File: src/rtl/seg_pkg.sv
// Shared definitions for 7-segment display drivers: code widths, the blank
// code and the leading-zero blank mask helper.
package seg_pkg;

    localparam int BCD_W      = 4;
    localparam int MAX_DIGITS = 8;
    localparam logic [BCD_W-1:0] BLANK_CODE = 4'hF;

    // Bit i is set when digit i and every digit above it are zero, blanking is
    // enabled and digit i has no decimal point. Digit 0 is never blanked.
    function automatic logic [MAX_DIGITS-1:0] lz_mask(
        input logic [BCD_W*MAX_DIGITS-1:0] digits,
        input logic [MAX_DIGITS-1:0]       dps,
        input logic                        blank_lz,
        input int                          num_digits
    );
        logic [MAX_DIGITS-1:0] mask;
        logic                  zeros_above;
        mask        = '0;
        zeros_above = 1'b1;
        for (int i = MAX_DIGITS - 1; i > 0; i--) begin
            if (i < num_digits) begin
                zeros_above = zeros_above && (digits[i*BCD_W +: BCD_W] == '0);
                mask[i]     = blank_lz && zeros_above && !dps[i];
            end
        end
        return mask;
    endfunction

endpackage

File: src/rtl/seg_lz_mask.sv
// Leading-zero blank mask over a BCD digit vector; purely combinational so any
// display driver can place it in front of its own output registers.
module seg_lz_mask
    import seg_pkg::*;
#(
    parameter int NUM_DIGITS = 4
) (
    input  logic [BCD_W*NUM_DIGITS-1:0] digits_i,
    input  logic [NUM_DIGITS-1:0]       dp_i,
    input  logic                        blank_lz_i,
    output logic [NUM_DIGITS-1:0]       mask_o
);

    always_comb begin
        mask_o = NUM_DIGITS'(lz_mask((BCD_W*MAX_DIGITS)'(digits_i),
                                     MAX_DIGITS'(dp_i), blank_lz_i, NUM_DIGITS));
    end

endmodule

File: src/rtl/seg_scan_mux.sv
// Time-multiplexed scan driver for a common-anode 7-segment display with
// tear-free frame loading, leading-zero blanking and an anti-ghosting guard.
module seg_scan_mux
    import seg_pkg::*;
#(
    parameter int NUM_DIGITS = 4,
    parameter int PRESCALE   = 50000,
    parameter int GUARD      = 16
) (
    input  logic                        clk,
    input  logic                        rst,
    input  logic                        load,
    input  logic [BCD_W*NUM_DIGITS-1:0] digits_in,
    input  logic [NUM_DIGITS-1:0]       dp_in,
    input  logic                        blank_lz,
    output logic [BCD_W-1:0]            bcd,
    output logic [NUM_DIGITS-1:0]       digit_en_n,
    output logic                        dp,
    output logic                        load_ack,
    output logic                        frame_start
);

    localparam int CNT_W  = $clog2(PRESCALE);
    localparam int SLOT_W = $clog2(NUM_DIGITS);
    localparam logic [CNT_W-1:0]  CNT_LAST  = CNT_W'(PRESCALE - 1);
    localparam logic [CNT_W-1:0]  GUARD_END = CNT_W'(GUARD);
    localparam logic [SLOT_W-1:0] SLOT_LAST = SLOT_W'(NUM_DIGITS - 1);

    logic [CNT_W-1:0]            cnt_q, cnt_d;
    logic [SLOT_W-1:0]           slot_q, slot_d;
    logic                        run_q;
    logic [BCD_W*NUM_DIGITS-1:0] pend_data_q, pend_data_d, disp_data_q, disp_data_d;
    logic [NUM_DIGITS-1:0]       pend_dp_q, pend_dp_d, disp_dp_q, disp_dp_d;
    logic                        pend_valid_q, pend_valid_d;
    logic [BCD_W-1:0]            bcd_q, bcd_d;
    logic [NUM_DIGITS-1:0]       en_n_q, en_n_d;
    logic                        dp_q, dp_d, ack_q, ack_d, fs_q, fs_d;
    logic                        wrap_edge, commit, slot_on;
    logic [NUM_DIGITS-1:0]       blank_mask;

    seg_lz_mask #(.NUM_DIGITS(NUM_DIGITS)) u_lz_mask (
        .digits_i   (disp_data_q),
        .dp_i       (disp_dp_q),
        .blank_lz_i (blank_lz),
        .mask_o     (blank_mask)
    );

    // NOTE: every always_comb output gets a default first so no path can infer a latch.
    always_comb begin
        cnt_d        = cnt_q;
        slot_d       = slot_q;
        pend_data_d  = pend_data_q;
        pend_dp_d    = pend_dp_q;
        pend_valid_d = pend_valid_q;
        disp_data_d  = disp_data_q;
        disp_dp_d    = disp_dp_q;
        bcd_d        = BLANK_CODE;
        en_n_d       = '1;
        dp_d         = 1'b0;

        // The first edge after reset holds cnt/slot at 0 so that cycle opens a frame.
        wrap_edge = run_q && (cnt_q == CNT_LAST) && (slot_q == SLOT_LAST);
        if (!run_q) begin
            cnt_d  = '0;
            slot_d = '0;
        end else if (cnt_q == CNT_LAST) begin
            cnt_d  = '0;
            slot_d = (slot_q == SLOT_LAST) ? '0 : slot_q + 1'b1;
        end else begin
            cnt_d = cnt_q + 1'b1;
        end

        if (load) begin
            pend_data_d  = digits_in;
            pend_dp_d    = dp_in;
            pend_valid_d = 1'b1;
        end
        commit = wrap_edge && (pend_valid_q || load);
        if (commit) begin
            disp_data_d  = load ? digits_in : pend_data_q;
            disp_dp_d    = load ? dp_in : pend_dp_q;
            pend_valid_d = 1'b0;
        end

        // A commit always lands on cnt_d == 0 (guard), so the display registers
        // are current whenever a digit is actually lit.
        slot_on = (cnt_d >= GUARD_END) && !blank_mask[slot_d];
        if (slot_on) begin
            bcd_d          = disp_data_q[slot_d*BCD_W +: BCD_W];
            en_n_d[slot_d] = 1'b0;
            dp_d           = disp_dp_q[slot_d];
        end
        ack_d = commit;
        fs_d  = !run_q || wrap_edge;
    end

    // NOTE: state registers use non-blocking assignments so all flops update together.
    always_ff @(posedge clk) begin
        if (rst) begin
            cnt_q        <= '0;
            slot_q       <= '0;
            run_q        <= 1'b0;
            pend_data_q  <= '0;
            pend_dp_q    <= '0;
            pend_valid_q <= 1'b0;
            disp_data_q  <= '0;
            disp_dp_q    <= '0;
            bcd_q        <= BLANK_CODE;
            en_n_q       <= '1;
            dp_q         <= 1'b0;
            ack_q        <= 1'b0;
            fs_q         <= 1'b0;
        end else begin
            cnt_q        <= cnt_d;
            slot_q       <= slot_d;
            run_q        <= 1'b1;
            pend_data_q  <= pend_data_d;
            pend_dp_q    <= pend_dp_d;
            pend_valid_q <= pend_valid_d;
            disp_data_q  <= disp_data_d;
            disp_dp_q    <= disp_dp_d;
            bcd_q        <= bcd_d;
            en_n_q       <= en_n_d;
            dp_q         <= dp_d;
            ack_q        <= ack_d;
            fs_q         <= fs_d;
        end
    end

    assign bcd         = bcd_q;
    assign digit_en_n  = en_n_q;
    assign dp          = dp_q;
    assign load_ack    = ack_q;
    assign frame_start = fs_q;

endmodule

File: config.mk
export PLATFORM = ihp-sg13g2
export DESIGN_NAME = seg_scan_mux
export DESIGN_NICKNAME = d
export VERILOG_FILES = /design/src/rtl/seg_pkg.sv /design/src/rtl/seg_lz_mask.sv /design/src/rtl/seg_scan_mux.sv
export SDC_FILE = /design/constraint.sdc
export NUM_CORES = 1
export LEC_CHECK = 0
export BUFFER_PORTS_ARGS = -buffer_cell sg13g2_buf_4
export CAP_MARGIN = 20
export CORE_ASPECT_RATIO = 0.5
export CORE_MARGIN = 18
export CORE_UTILIZATION = 30
export DETAILED_ROUTE_END_ITERATION = 8
export GPL_TIMING_DRIVEN = 0
export PLACE_DENSITY = 0.45
export SLEW_MARGIN = 25
export SYNTH_ARGS = -nofsm -noshare
export SYNTH_HDL_FRONTEND = slang
export SYNTH_SLANG_ARGS = --single-unit
File: constraint.sdc
create_clock -name clk -period 2.45 [get_ports clk]
set_input_delay 0.245 -clock clk [delete_from_list [all_inputs] [get_ports clk]]
set_output_delay 0.245 -clock clk [all_outputs]
set_load 0.1 [all_outputs]
File: ihp-sg13g2_excerpts/config.mk
# From ihp-sg13g2/config.mk (excerpt)
# A value set with ?= is a default, which the design's own settings replace.
export DONT_USE_CELLS += \
sg13g2_lgcp_1 \
sg13g2_sighold \
sg13g2_slgcp_1 \
sg13g2_dfrbp_2
export IO_PLACER_V ?= Metal2
export IO_PLACER_H ?= Metal3
export MIN_ROUTING_LAYER    ?= Metal2
export MAX_ROUTING_LAYER    ?= Metal5
File: ihp-sg13g2_excerpts/tech.lef
# From ihp-sg13g2/lef/sg13g2_tech.lef (excerpt)
LAYER Metal1
  TYPE ROUTING ;
  DIRECTION HORIZONTAL ;
  PITCH 0.42 ;
  WIDTH 0.16 ;
END Metal1
LAYER Metal2
  TYPE ROUTING ;
  DIRECTION VERTICAL ;
  PITCH 0.48 ;
  WIDTH 0.20 ;
END Metal2
LAYER Metal3
  TYPE ROUTING ;
  DIRECTION HORIZONTAL ;
  PITCH 0.42 ;
  WIDTH 0.20 ;
END Metal3
LAYER Metal4
  TYPE ROUTING ;
  DIRECTION VERTICAL ;
  PITCH 0.48 ;
  WIDTH 0.20 ;
END Metal4
LAYER Metal5
  TYPE ROUTING ;
  DIRECTION HORIZONTAL ;
  PITCH 0.42 ;
  WIDTH 0.20 ;
END Metal5
# From ihp-sg13g2/lef/sg13g2_stdcell.lef (excerpt)
SITE CoreSite
  CLASS CORE ;
  SIZE 0.48 BY 3.78 ;
END CoreSite
File: ihp-sg13g2_excerpts/setRC.tcl
# From ihp-sg13g2/setRC.tcl (excerpt)
# kohm/um and pF/um, for estimates until the routed wires are extracted.
set_layer_rc -layer Metal2 -resistance 2.53519E-03 -capacitance 1.69121E-04
set_layer_rc -layer Metal3 -resistance 1.54329E-03 -capacitance 1.82832E-04
set_layer_rc -layer Metal4 -resistance 6.31424E-04 -capacitance 1.66454E-04
set_layer_rc -layer Metal5 -resistance 6.84051E-04 -capacitance 8.57431E-05
set_wire_rc -signal -resistance 2.07259E-03 -capacitance 1.73072E-04
set_wire_rc -clock -resistance 2.48603E-03 -capacitance 1.44812E-04
File: ihp-sg13g2_excerpts/cells.lib
/* Parts of the Liberty data used for synthesis and timing (excerpt, values as in the source). It
   holds, for a selection of cell families, the type with the most total area after synthesis (run
   1). It also covers part of the worst setup path after layout (run 1). Some of that path's arcs
   have their delay table, with only the index points near the path's slews and loads. Of an arc's
   conditions, only those that set its delay on the path are kept. The other tables are samples, cut
   to their first index points. Other cells, attributes and tables are omitted. */
/* ihp-sg13g2/lib/sg13g2_stdcell_typ_1p20V_25C.lib */
library (sg13g2_stdcell_typ_1p20V_25C) {
  delay_model : table_lookup;
  capacitive_load_unit (1,pf);
  leakage_power_unit : "1pW";
  time_unit : "1ns";
  voltage_unit : "1V";
  input_threshold_pct_fall : 50;
  input_threshold_pct_rise : 50;
  nom_temperature : 25;
  nom_voltage : 1.2;
  output_threshold_pct_fall : 50;
  output_threshold_pct_rise : 50;
  slew_lower_threshold_pct_fall : 20;
  slew_lower_threshold_pct_rise : 20;
  slew_upper_threshold_pct_fall : 80;
  slew_upper_threshold_pct_rise : 80;
  operating_conditions (sg13g2_stdcell_typ_1p20V_25C) {
    process : 1;
    temperature : 25;
    voltage : 1.2;
  }
  lu_table_template (TIMING_DELAY_7x7ds1) {
    variable_1 : input_net_transition;
    variable_2 : total_output_net_capacitance;
  }
  power_lut_template (passive_POWER_7x1ds1) {
    variable_1 : input_transition_time;
  }
  cell (sg13g2_buf_1) {
    area : 7.2576;
    pin (X) {
      direction : "output";
      function : "A";
      max_capacitance : 0.3;
      timing () {
        related_pin : "A";
        timing_sense : positive_unate;
        timing_type : combinational;
        cell_rise (TIMING_DELAY_7x7ds1) {
          index_1 ("0.0186, 0.0966");
          index_2 ("0.039, 0.0648, 0.108");
          values ( \
            "0.158891, 0.230819, 0.350969", \
            "0.192875, 0.26469, 0.385024" \
          );
        }
      }
    }
    pin (A) {
      direction : "input";
      capacitance : 0.00226339;
      rise_capacitance : 0.00229273;
      fall_capacitance : 0.00223405;
    }
  }
  cell (sg13g2_buf_8) {
    area : 23.5872;
    pin (X) {
      direction : "output";
      function : "A";
      max_capacitance : 2.4;
      timing () {
        related_pin : "A";
        timing_sense : positive_unate;
        timing_type : combinational;
        cell_rise (TIMING_DELAY_7x7ds1) {
          index_1 ("0.174, 0.3294, 0.6408");
          index_2 ("0.001, 0.1872");
          values ( \
            "0.118276, 0.194256", \
            "0.153844, 0.234287", \
            "0.202884, 0.292883" \
          );
        }
      }
    }
    pin (A) {
      direction : "input";
      capacitance : 0.00856578;
      rise_capacitance : 0.00870885;
      fall_capacitance : 0.00842272;
    }
  }
  cell (sg13g2_dfrbpq_1) {
    area : 48.9888;
    cell_leakage_power : 510.516;
    pin (Q) {
      direction : "output";
      function : "IQ";
      max_capacitance : 0.3;
      timing () {
        related_pin : "CLK";
        timing_sense : non_unate;
        timing_type : rising_edge;
        cell_rise (TIMING_DELAY_7x7ds1) {
          index_1 ("0.0186, 0.0966");
          index_2 ("0.0234, 0.039, 0.0648");
          values ( \
            "0.221556, 0.264872, 0.336742", \
            "0.259702, 0.303134, 0.374646" \
          );
        }
      }
    }
    pin (CLK) {
      direction : "input";
      capacitance : 0.00276968;
      rise_capacitance : 0.00296935;
      fall_capacitance : 0.00253673;
      internal_power () {
        rise_power (passive_POWER_7x1ds1) {
          index_1 ("0.0186, 0.0966, 0.174");
          values ( \
            "0.0110468, 0.0106605, 0.0106869" \
          );
        }
      }
    }
    pin (D) {
      direction : "input";
      capacitance : 0.00141962;
      rise_capacitance : 0.00140953;
      fall_capacitance : 0.00142972;
    }
    pin (RESET_B) {
      direction : "input";
      capacitance : 0.00508666;
      rise_capacitance : 0.00509659;
      fall_capacitance : 0.00507838;
    }
    ff (IQ,IQN) {
      clear : "RESET_B'";
      clocked_on : "CLK";
      next_state : "D";
    }
  }
  cell (sg13g2_mux2_1) {
    area : 18.144;
    cell_leakage_power : 246.339;
    pin (X) {
      direction : "output";
      function : "(!S*A0)+(S*A1)";
      max_capacitance : 0.3;
      timing () {
        related_pin : "S";
        timing_sense : negative_unate;
        timing_type : combinational;
        when : "(A0 * !A1)";
        cell_fall (TIMING_DELAY_7x7ds1) {
          index_1 ("0.174, 0.3294");
          index_2 ("0.001, 0.0234");
          values ( \
            "0.193266, 0.259153", \
            "0.223782, 0.289763" \
          );
        }
      }
    }
    pin (A0) {
      direction : "input";
      capacitance : 0.00278055;
      rise_capacitance : 0.00282301;
      fall_capacitance : 0.00273808;
    }
    pin (A1) {
      direction : "input";
      capacitance : 0.00288461;
      rise_capacitance : 0.0029269;
      fall_capacitance : 0.00284232;
    }
    pin (S) {
      direction : "input";
      capacitance : 0.00505031;
      rise_capacitance : 0.00509659;
      fall_capacitance : 0.00500403;
    }
  }
  cell (sg13g2_nand4_1) {
    area : 10.8864;
    pin (Y) {
      direction : "output";
      function : "!(A*B*C*D)";
      max_capacitance : 0.3;
      timing () {
        related_pin : "D";
        timing_sense : negative_unate;
        timing_type : combinational;
        cell_fall (TIMING_DELAY_7x7ds1) {
          index_1 ("0.0966, 0.174, 0.3294");
          index_2 ("0.001, 0.0234, 0.039");
          values ( \
            "0.108794, 0.289985, 0.412895", \
            "0.1265, 0.313436, 0.436884", \
            "0.15249, 0.354015, 0.480567" \
          );
        }
      }
    }
    pin (A) {
      direction : "input";
      capacitance : 0.00287103;
      rise_capacitance : 0.00290247;
      fall_capacitance : 0.00283958;
    }
    pin (B) {
      direction : "input";
      capacitance : 0.00301034;
      rise_capacitance : 0.00310698;
      fall_capacitance : 0.00291369;
    }
    pin (C) {
      direction : "input";
      capacitance : 0.00302907;
      rise_capacitance : 0.00313842;
      fall_capacitance : 0.00291972;
    }
    pin (D) {
      direction : "input";
      capacitance : 0.00299934;
      rise_capacitance : 0.00312127;
      fall_capacitance : 0.00287742;
    }
  }
  cell (sg13g2_nor2_1) {
    area : 7.2576;
    cell_leakage_power : 82.9235;
    pin (Y) {
      direction : "output";
      function : "!(A+B)";
      max_capacitance : 0.3;
      timing () {
        related_pin : "B";
        timing_sense : negative_unate;
        timing_type : combinational;
        cell_rise (TIMING_DELAY_7x7ds1) {
          index_1 ("0.0186, 0.0966");
          index_2 ("0.001, 0.0234");
          values ( \
            "0.0354437, 0.167884", \
            "0.0583183, 0.203188" \
          );
        }
      }
    }
    pin (A) {
      direction : "input";
      capacitance : 0.00304068;
      rise_capacitance : 0.00301218;
      fall_capacitance : 0.00306918;
    }
    pin (B) {
      direction : "input";
      capacitance : 0.00291906;
      rise_capacitance : 0.00299277;
      fall_capacitance : 0.00284534;
    }
  }
  cell (sg13g2_nor3_2) {
    area : 16.3296;
    pin (Y) {
      direction : "output";
      function : "!(A+B+C)";
      max_capacitance : 0.6;
      timing () {
        related_pin : "C";
        timing_sense : negative_unate;
        timing_type : combinational;
        cell_rise (TIMING_DELAY_7x7ds1) {
          index_1 ("0.0966, 0.174, 0.3294");
          index_2 ("0.001, 0.0468, 0.078");
          values ( \
            "0.0695274, 0.282839, 0.420789", \
            "0.0837911, 0.313448, 0.451341", \
            "0.103388, 0.372808, 0.514885" \
          );
        }
      }
    }
    pin (A) {
      direction : "input";
      capacitance : 0.00575969;
      rise_capacitance : 0.00569391;
      fall_capacitance : 0.00582547;
    }
    pin (B) {
      direction : "input";
      capacitance : 0.0057518;
      rise_capacitance : 0.00575015;
      fall_capacitance : 0.00575344;
    }
    pin (C) {
      direction : "input";
      capacitance : 0.00557185;
      rise_capacitance : 0.00574315;
      fall_capacitance : 0.00540054;
    }
  }
}
# Use of the excerpt's cells after synthesis (run 1)
# synth_cell_usage
cell,n,total_area_um2
dfrbpq_1,71,3478.2
nor2_1,67,486.3
mux2_1,23,417.3
nand4_1,20,217.7
buf_1,13,94.3
buf_8,2,47.2
nor3_2,2,32.7
other types (26),200,1932.0
all cells,398,6705.7

# Cell delays on the worst setup path of the routed design (run 1)
# Extracted parasitics: loads include the wires, and delays are computed at the effective capacitance, not at the whole load.
# layout_launch
path_kind,reg-to-reg
launch_clk_at_ns,0.2922
# layout_path_arcs
cell,pins,edges,input_wire_delay_ns,input_transition_ns,fanout,load_cap_pF,arc_delay_ns
dfrbpq_1,CLK->Q,rise->rise,0.0000,0.0281,7,0.0328,0.2518
nand4_1,D->Y,rise->fall,0.0008,0.1385,5,0.0270,0.3309
nor3_2,C->Y,fall->rise,0.0005,0.3183,7,0.0397,0.3267
nand4_1,D->Y,rise->fall,0.0011,0.3151,1,0.0069,0.2026
nor3_2,C->Y,fall->rise,0.0001,0.1277,3,0.0297,0.2128
buf_8,A->X,rise->rise,0.0002,0.2212,3,0.0175,0.1359
buf_1,A->X,rise->rise,0.0002,0.0318,8,0.0584,0.2178
mux2_1,S->X,rise->fall,0.0003,0.2418,1,0.0035,0.2139
nor2_1,B->Y,fall->rise,0.0000,0.0375,1,0.0043,0.0611
# layout_path_end
arrival_ns,2.2489
required_ns,2.6158
setup_slack_ns,0.3668

==> summary.txt, run 1 <==
Outcome: complete, but fails checks
Failing checks: max-fanout violations
CP arrival: 2.25 ns
Hold slack: 0.168 ns
Crit path cell chain: nand4_1 > nor3_2 > nand4_1 > nor3_2 > buf_8 > buf_1 > mux2_1 > nor2_1
CTS buffer count: 17
Die W: 247 um
Final slew viol count: 0
Post-synthesis mux area share: 0.0622
Hold/Removal Path Class: in2reg
Routed Antenna Nets: 0
Via count: 2986
GRT Overall Usage: 0.0547
Grt total ovfl: 0
DR WL/cell: 25.0 um
Fraction of layout cells with a size suffix above 1: 0.117
Ys flop type: dfrbpq_1
Maximum fanout along the worst path: 8
Slew HR: 0.850
Nets: 562
Setup Viol. Count Final: 0
CTS root buffer: buf_8
Worst EP required: 2.62 ns
Final hold vios: 0
Pleak: 852 nW
Combinational family with the most area after synthesis: simple AND/OR/NAND/NOR gates
I/O Pins: 35
Reg2reg path depth: 8
Sum Neg Setup Slack: 0 ns
Slowest library cell on the worst path: nand4_1
Largest net degree at the start of global routing: 17
Synth Instances: 398
Initial Util: 0.311
Residual DRC: 0
Global-route wire length before repair: 21200 um
Clock Pin Slew Worst Setup and Hold Paths: 0.03 ns
Worst hold stages: 3
RSZ-0062 raised after global routing: false
XOR/XNOR Fraction of Synth Area: 0.0346
Port bufs: 33
YS warnings: 1
Compound-Gate Fraction of Synth Area: 0.0860
Antenna diode count: 0
CP max stage delay: 0.33 ns
Post-route setup slack: 0.367 ns
Synth Area per Inst: 16.8 sq um
Layout area overhead: 28.6%
CP Capture Type: flop
Post-Place Setup Slack: 0.387 ns
Hpwl dp: 10500 um
# hold bufs at CTS: 0
H-tree depth: 4
Period utilization: 0.850
Register area share after synthesis: 0.519
Fmax: 480 MHz
#FFs+latches synth: 71
Vias/cell: 5.48
CP startpoint kind: flop
CTS tree: done
Max-fanout violation count: 1
Core Area: 21600 sq um
Total power: 0.00309 W
Synth cell types: 33
Max cap viols: 0
Clock skew: 0.0115 ns
Die height: 142 um
DR pass1 iterations: 4
Setup CP Type: reg2reg
Max Root-Sink Buffers: 2
GP Congestion: 0.453
Latest clock arrival within the worst-skew pair: 0.30 ns
Initial antenna violation count: 0
WP buf/inv: 2
CTS resizes: 0
DRT Wirelength: 13600 um
Row count: 27
Die area: 35100 sq um
Post-synthesis cell area: 6710 sq um
Peak supply drop: 12.2 mV
Buffer count from post-CTS setup fixing: 0
Tap Count: 0
Vias in the first global route: 3128
Drt initial violations: 112
Most frequent cells in the layout: dfrbpq_1, tiehi, nor2_1
Pwr dens: 358 nW/um^2
# clock sinks: 71
Worst path top cell family by delay: simple AND/OR/NAND/NOR gates
Simple-gate share of the synthesized area: 0.245
Post-layout min period: 2.08 ns
Crit path depth: 8
Worst Tran Pin Value: 0.375 ns
[flip-flops by register name, summed over array words and instances, names as in the netlist]
name and flops:
pend_valid_q 1, run_q 1, dp 1, pend_data_q 16, disp_dp_q 4, cnt_q 16
slot_q 2, load_ack 1, bcd 4, frame_start 1, disp_data_q 16, pend_dp_q 4
digit_en_n 4
[cells by family after synthesis]
family	count (synthesis)
simple gates	183
buf+inv	48
mux	23
xor+xnor	16
flops	71
other cells	1
compound gates	56
[per-stage QoR]
| stage | cells | instance area (sq um) | util |
|---|---|---|---|
| 6_report | 545 | 8620 | 0.400 |
| 3_3_place_gp | 501 | 7690 | 0.357 |
| 2_1_floorplan | 468 | 7210 | - |
| 4_1_cts | 545 | 8620 | 0.400 |
| 5_1_grt | 545 | 8620 | 0.400 |
| 3_5_place_dp | 519 | 7820 | 0.363 |
[synth_stat cells (8+ instances only)]
library cell / count / area share
nor2b_1: 22 / 0.030
nand2_1: 12 / 0.013
and2_1: 8 / 0.011
nor2_1: 67 / 0.073
mux2_1: 23 / 0.062
nor3_1: 19 / 0.026
inv_1: 27 / 0.022
nand4_1: 20 / 0.032
a22oi_1: 9 / 0.015
xnor2_1: 10 / 0.022
dfrbpq_1: 71 / 0.52
o21ai_1: 10 / 0.014
buf_1: 13 / 0.014
nand3_1: 12 / 0.016
a21oi_1: 26 / 0.035
[per-layer routing]
layer / wire length, um / global-route usage / vias to the layer above
Metal2: 7030 / 0.128 / 1308
Metal4: 140 / 0 / 0
Metal3: 6440 / 0.0948 / 34
Metal5: 0 / 0 / -
Metal1: - / - / 1644
[report_power, final]
| part | switching (W) | total [W] | internal [W] |
|---|---|---|---|
| Clock | 0.000426 | 0.00141 | 0.000987 |
| Combinational | 0.0000560 | 0.0000936 | 0.0000375 |
| Sequential | 0.00000490 | 0.00158 | 0.00157 |
[worst reg2reg max path, delay by kind of cell, from the launching register on]
| family | cells | stage delay [ns] |
|---|---|---|
| flip-flops | 1 | 0.25 |
| multiplexers | 1 | 0.21 |
| buffers and inverters | 2 | 0.36 |
| AND/OR/NAND/NOR | 5 | 1.13 |
[final timing paths]
| path | startpoint | to | slack [ns] |
|---|---|---|---|
| max | cnt_q[0]$_SDFF_PP0_ | disp_dp_q[2]$_SDFFE_PP0P_ | 0.37 |
| min | digits_in[3] | pend_data_q[3]$_SDFF_PP0_ | 0.17 |
| max reg2reg | cnt_q[0]$_SDFF_PP0_ | disp_dp_q[2]$_SDFFE_PP0P_ | 0.37 |
| min reg2reg | cnt_q[0]$_SDFF_PP0_ | cnt_q[0]$_SDFF_PP0_ | 0.35 |
[layout make-up]
cell class              instances  area [sq um]
plain buffers                  21           207
fillers                      1365         12900
repair buffers                 51           610
inverters                      27           147
clock inverters                 9          49.0
tie cells                      71           515
multi-input cells             278          2870
clock buffers                  17           749
flip-flops and latches         71          3480
Note: power is estimated with default switching activity, not from simulation.
==> inputs of run 2 (changes only) <==
Settings changed: CORE_MARGIN 18 to unset.
==> summary.txt, run 2 (synthesis gave the netlist of run 1 again) <==
I/O Pins: 35
Worst EP required: 2.61 ns
Final core utilization: 0.401
DR WL/cell: 24.7 um
Largest net degree at the start of global routing: 17
Final slew viol count: 0
Max Root-Sink Buffers: 2
Crit path cell chain: nand4_1 > nor3_2 > nand4_1 > nor3_2 > buf_8 > buf_1 > mux2_1 > nor2_1
Max-fanout violation count: 1
Core Area: 21500 sq um
Latest clock arrival within the worst-skew pair: 0.29 ns
Nets: 562
Die height: 141 um
Final hold vios: 0
Hold/Removal Path Class: in2reg
Metal3 WL post-DR: 6430 um
Initial Util: 0.312
Clock Pin Slew Worst Setup and Hold Paths: 0.03 ns
Slew HR: 0.863
CTS buffer count: 17
Die area: 34700 sq um
Vias in the first global route: 3226
Slowest library cell on the worst path: nand4_1
CP max stage delay: 0.33 ns
CTS root buffer: buf_8
Maximum fanout along the worst path: 8
Fmax: 482 MHz
DRT Wirelength: 13500 um
Initial antenna violation count: 0
CP arrival: 2.24 ns
Number of fill cells: 1354
Global-route wire length before repair: 21300 um
Top flop regs: cnt_q (16), disp_data_q (16), pend_data_q (16)
Worst Tran Pin Value: 0.344 ns
Post-layout min period: 2.08 ns
Tap Count: 0
CTS tree: done
Finished Layout Cells: 545
Pwr dens: 357 nW/um^2
CTS resizes: 0
Routed Antenna Nets: 0
CP startpoint kind: flop
Grt total ovfl: 0
H-tree depth: 4
Pleak: 845 nW
WL Metal2: 6930 um
Period utilization: 0.847
Placed cell count: 519
CP Capture Type: flop
Layout area overhead: 28.6%
Multi-input gate area in the final layout: 2870 sq um
Fraction of layout cells with a size suffix above 1: 0.117
Die W: 246 um
Peak supply drop: 6.33 mV
Setup CP Type: reg2reg
Vias/cell: 5.38
Residual DRC: 0
Port bufs: 33
DR pass1 iterations: 4
Cell area after layout: 8620 sq um
RSZ-0062 raised after global routing: false
# clock sinks: 71
Sum Neg Setup Slack: 0 ns
Failing checks: max-fanout violations
Most frequent cells in the layout: dfrbpq_1, tiehi, nor2_1
# hold bufs at CTS: 0
GRT Overall Usage: 0.0549
GP Congestion: 0.455
FF+latch area: 3480 sq um
Row count: 27
Hpwl dp: 10400 um
Setup Viol. Count Final: 0
Max cap viols: 0
Clock skew: 0.00336 ns
Via count: 2932
Antenna diode count: 0
Drt initial violations: 126
Buffer count from post-CTS setup fixing: 0
Placement Cell Area: 7820 sq um
Outcome: complete, but fails checks
Metal4 routed WL: 109 um
[run 2: cell counts in the layout (fill, tap and decap cells not counted)]
Identical to the previous run, type by type.
[run 2: layer usage]
layer	global-route usage	share of wire
Metal5	0	0
Metal4	0.000260	0.0081
Metal3	0.0962	0.48
Metal2	0.126	0.51
[run 2: cell type report]
class	instances	share of cell area
Buffer	21	0.0240
Tie cell	71	0.0598
Clock buffer	17	0.0869
Timing Repair Buffer	51	0.0707
Inverter	27	0.0170
Multi-Input combinational cell	278	0.332
Clock inverter	9	0.00568
Sequential cell	71	0.403
[run 2: where the power goes]
part | total [W] | internal (W) | switching (W)
clock network | 0.00140 | 0.000987 | 0.000416
registers | 0.00158 | 0.00157 | 0.00000512
logic | 0.0000929 | 0.0000375 | 0.0000554
total | 0.00308 | 0.00260 | 0.000477
[run 2: through the flow]
stage / hold WS, ns / total power, W / setup slack, ns
finish: 0.173 / 0.00308 / 0.374
global route: 0.152 / 0.00317 / 0.152
CTS: 0.154 / 0.00311 / 0.368
detailed placement: 0.342 / 0.00169 / 0.406
global placement: 0.342 / 0.00168 / 0.544
floorplan: 0.306 / 0.00164 / 0.991
[run 2: final timing paths]
path	startpoint	end	slack, ns	depth (start not counted)
setup reg to reg	cnt_q[0]$_SDFF_PP0_	disp_data_q[5]$_SDFFE_PP0P_	0.37	8
hold / removal	digits_in[2]	pend_data_q[2]$_SDFF_PP0_	0.17	3
hold reg to reg	cnt_q[0]$_SDFF_PP0_	cnt_q[0]$_SDFF_PP0_	0.35	1
setup / recovery	cnt_q[0]$_SDFF_PP0_	disp_data_q[5]$_SDFFE_PP0P_	0.37	8
[run 2: critical path: cells and delay by family, from the launching register on]
kind / cells / cell delay [ns]
AND/OR/NAND/NOR: 5 / 1.12
multiplexers: 1 / 0.21
flip-flops: 1 / 0.25
buffers and inverters: 2 / 0.35
==> inputs of run 3 (changes only) <==
Settings changed: ABC_AREA set to 1, PLACE_DENSITY 0.45 to 0.48.
Clock period 2.45 ns to 1.8 ns, I/O delays scaled along.
==> summary.txt, run 3 <==
Port bufs: 33
CTS tree: done
Die height: 135 um
Most frequent cells in the layout: tiehi, dfrbpq_1, inv_1
Cell area after layout: 8120 sq um
CP max stage delay: 0.19 ns
Finished Layout Cells: 544
Final hold vios: 0
# hold bufs at CTS: 0
Number of fill cells: 1249
GRT Overall Usage: 0.0518
CP startpoint kind: flop
Failing checks: max-fanout violations
Commonest non-fill, non-tap cell in the layout: tiehi
Antenna diode count: 0
Hold Path End: frame_start$_SDFF_PP0_
Peak supply drop: 5.17 mV
Top post-synthesis cells by area: dfrbpq_1, nand2b_1, o21ai_1
Worst hold stages: 2
Residual DRC: 0
Nets: 561
Via count: 2699
Setup CP Type: reg2reg
Die area: 31800 sq um
Synth Area per Inst: 15.8 sq um
Routed Antenna Nets: 0
H-tree depth: 4
Fmax: 558 MHz
Period utilization: 0.995
Grt total ovfl: 0
Latest clock arrival within the worst-skew pair: 0.29 ns
Max Root-Sink Buffers: 2
Drt initial violations: 147
Reg2reg setup slack: 0.008 ns
Layout area overhead: 34.8%
Synth cell types: 24
DR WL/cell: 21.2 um
Worst Tran Pin Value: 0.258 ns
Largest net degree at the start of global routing: 17
Final slew viol count: 0
Hold/Removal Path Class: in2reg
Placement Cell Area: 7110 sq um
Most common cell in the netlist: dfrbpq_1
Clock Pin Slew Worst Setup and Hold Paths: 0.03 ns
Slowest library cell on the worst path: dfrbpq_2
Multi-input gate area in the final layout: 2210 sq um
Maximum fanout along the worst path: 8
CTS root buffer: buf_8
Worst EP required: 1.96 ns
Reg2reg path depth: 14
Crit path cell chain: nand2_2 > nor3_2 > nand4_1 > nor3_2 > buf_1 > nand4_1 > inv_1 > nand2_2 > nand2_1 > nand3_1 > nor2b_2 > nand3_1 > buf_4 > nand3_1
Slew HR: 0.897
Hpwl dp: 8680 um
CP arrival: 1.95 ns
Cell repeated most along the worst path: nand3_1
Top post-synthesis cells by count: dfrbpq_1, nor2_1, inv_1
Fraction of layout cells with a size suffix above 1: 0.140
Clock skew: 0.00307 ns
Max cap viols: 0
Top-area cell type share of the netlist area: 0.577
Setup Viol. Count Final: 0
Post-synthesis cell area: 6030 sq um
# clock sinks: 71
I/O Pins: 35
GP Congestion: 0.461
DR pass1 iterations: 4
CTS buffer count: 17
DRT Wirelength: 11500 um
CP Capture Type: flop
Worst r2r src: cnt_q[1]$_SDFF_PP0_
Core Area: 19700 sq um
Global-route wire length before repair: 18300 um
FF+latch area: 3480 sq um
Vias/cell: 4.96
WP buf/inv: 3
Area leader, netlist: dfrbpq_1
Top flop regs: cnt_q (16), disp_data_q (16), pend_data_q (16)
Ys flop type: dfrbpq_1
Register area share after synthesis: 0.577
Outcome: complete, but fails checks
Post-layout min period: 1.79 ns
Die W: 235 um
#FFs+latches synth: 71
Total power: 0.00420 W
Initial antenna violation count: 0
Row count: 26
Initial Util: 0.306
Pleak: 762 nW
Synth Instances: 381
Worst path top cell family by delay: simple AND/OR/NAND/NOR gates
Placed cell count: 498
RSZ-0062 raised after global routing: true
Vias in the first global route: 2944
YS warnings: 1
Pwr dens: 518 nW/um^2
Reg-to-Reg End: digit_en_n[3]$_SDFF_PP1_
Max-fanout violation count: 1
Hold_sp: rst
Tap Count: 0
-- run 3: metal layers --
| layer | global-route usage | vias to the layer above | wire length [um] |
|---|---|---|---|
| Metal2 | 0.124 | 1145 | 6270 |
| Metal1 | - | 1540 | - |
| Metal4 | 0 | 0 | 68 |
| Metal3 | 0.0871 | 14 | 5170 |
| Metal5 | 0 | - | 0 |
-- run 3: how the worst max path moves through the flow --
stage	end	slack, ns	start	cells after the start
after global placement	dp$_SDFF_PP0_	-0.08	cnt_q[0]$_SDFF_PP0_	14
after CTS	digit_en_n[1]$_SDFF_PP1_	0.0003	cnt_q[0]$_SDFF_PP0_	12
after global routing	digit_en_n[3]$_SDFF_PP1_	-0.18	cnt_q[1]$_SDFF_PP0_	14
after detailed placement	digit_en_n[1]$_SDFF_PP1_	-0.1	cnt_q[0]$_SDFF_PP0_	14
final	digit_en_n[3]$_SDFF_PP1_	0.008	cnt_q[1]$_SDFF_PP0_	14
after floorplan	bcd[0]$_SDFF_PP1_	0.26	cnt_q[0]$_SDFF_PP0_	12
-- run 3: cells by family (layout without fill, tap and decap cells) --
logic type / Yosys count / count (layout) / synth area share
AND/OR/NAND/NOR: 190 / 190 / 0.267
flip-flops: 71 / 71 / 0.577
buffers and inverters: 60 / 153 / 0.0605
AO/OA/AOI/OAI: 58 / 58 / 0.0912
other: 1 / 71 / 0.00120
XOR/XNOR: 1 / 1 / 0.00241
-- run 3: cell type report --
class / count / share of cell area
Tie cell: 71 / 0.0634
Clock inverter: 9 / 0.00603
Clock buffer: 17 / 0.0923
Inverter: 46 / 0.0317
Multi-Input combinational cell: 249 / 0.272
Sequential cell: 71 / 0.429
Timing Repair Buffer: 67 / 0.0918
Buffer: 14 / 0.0134
-- run 3: report_power, final --
part / internal, W / total [W] / switching [W]
sequential: 0.00215 / 0.00215 / 0.00000513
clock: 0.00134 / 0.00190 / 0.000560
combinational: 0.0000652 / 0.000148 / 0.0000831
total: 0.00356 / 0.00420 / 0.000648
-- run 3: repair_timing --
action | 4_1_cts | 5_1_grt
setup buffers | 6 | 14
gates resized for setup | 2 | 16
endpoints found under the setup margin | 9 | 25
pin swaps | 2 | 12
-- run 3: metrics by stage --
stage,worst slack (ns),hold WS [ns],utilization,TNS (ns)
global placement,-0.0841,0.272,0.356,-0.467
CTS,0.000257,0.0694,0.405,0
global route,-0.185,0.0744,0.413,-1.50
finish,0.00812,0.0773,0.413,0
floorplan,0.259,0.258,-,0
detailed placement,-0.0964,0.274,0.362,-0.620
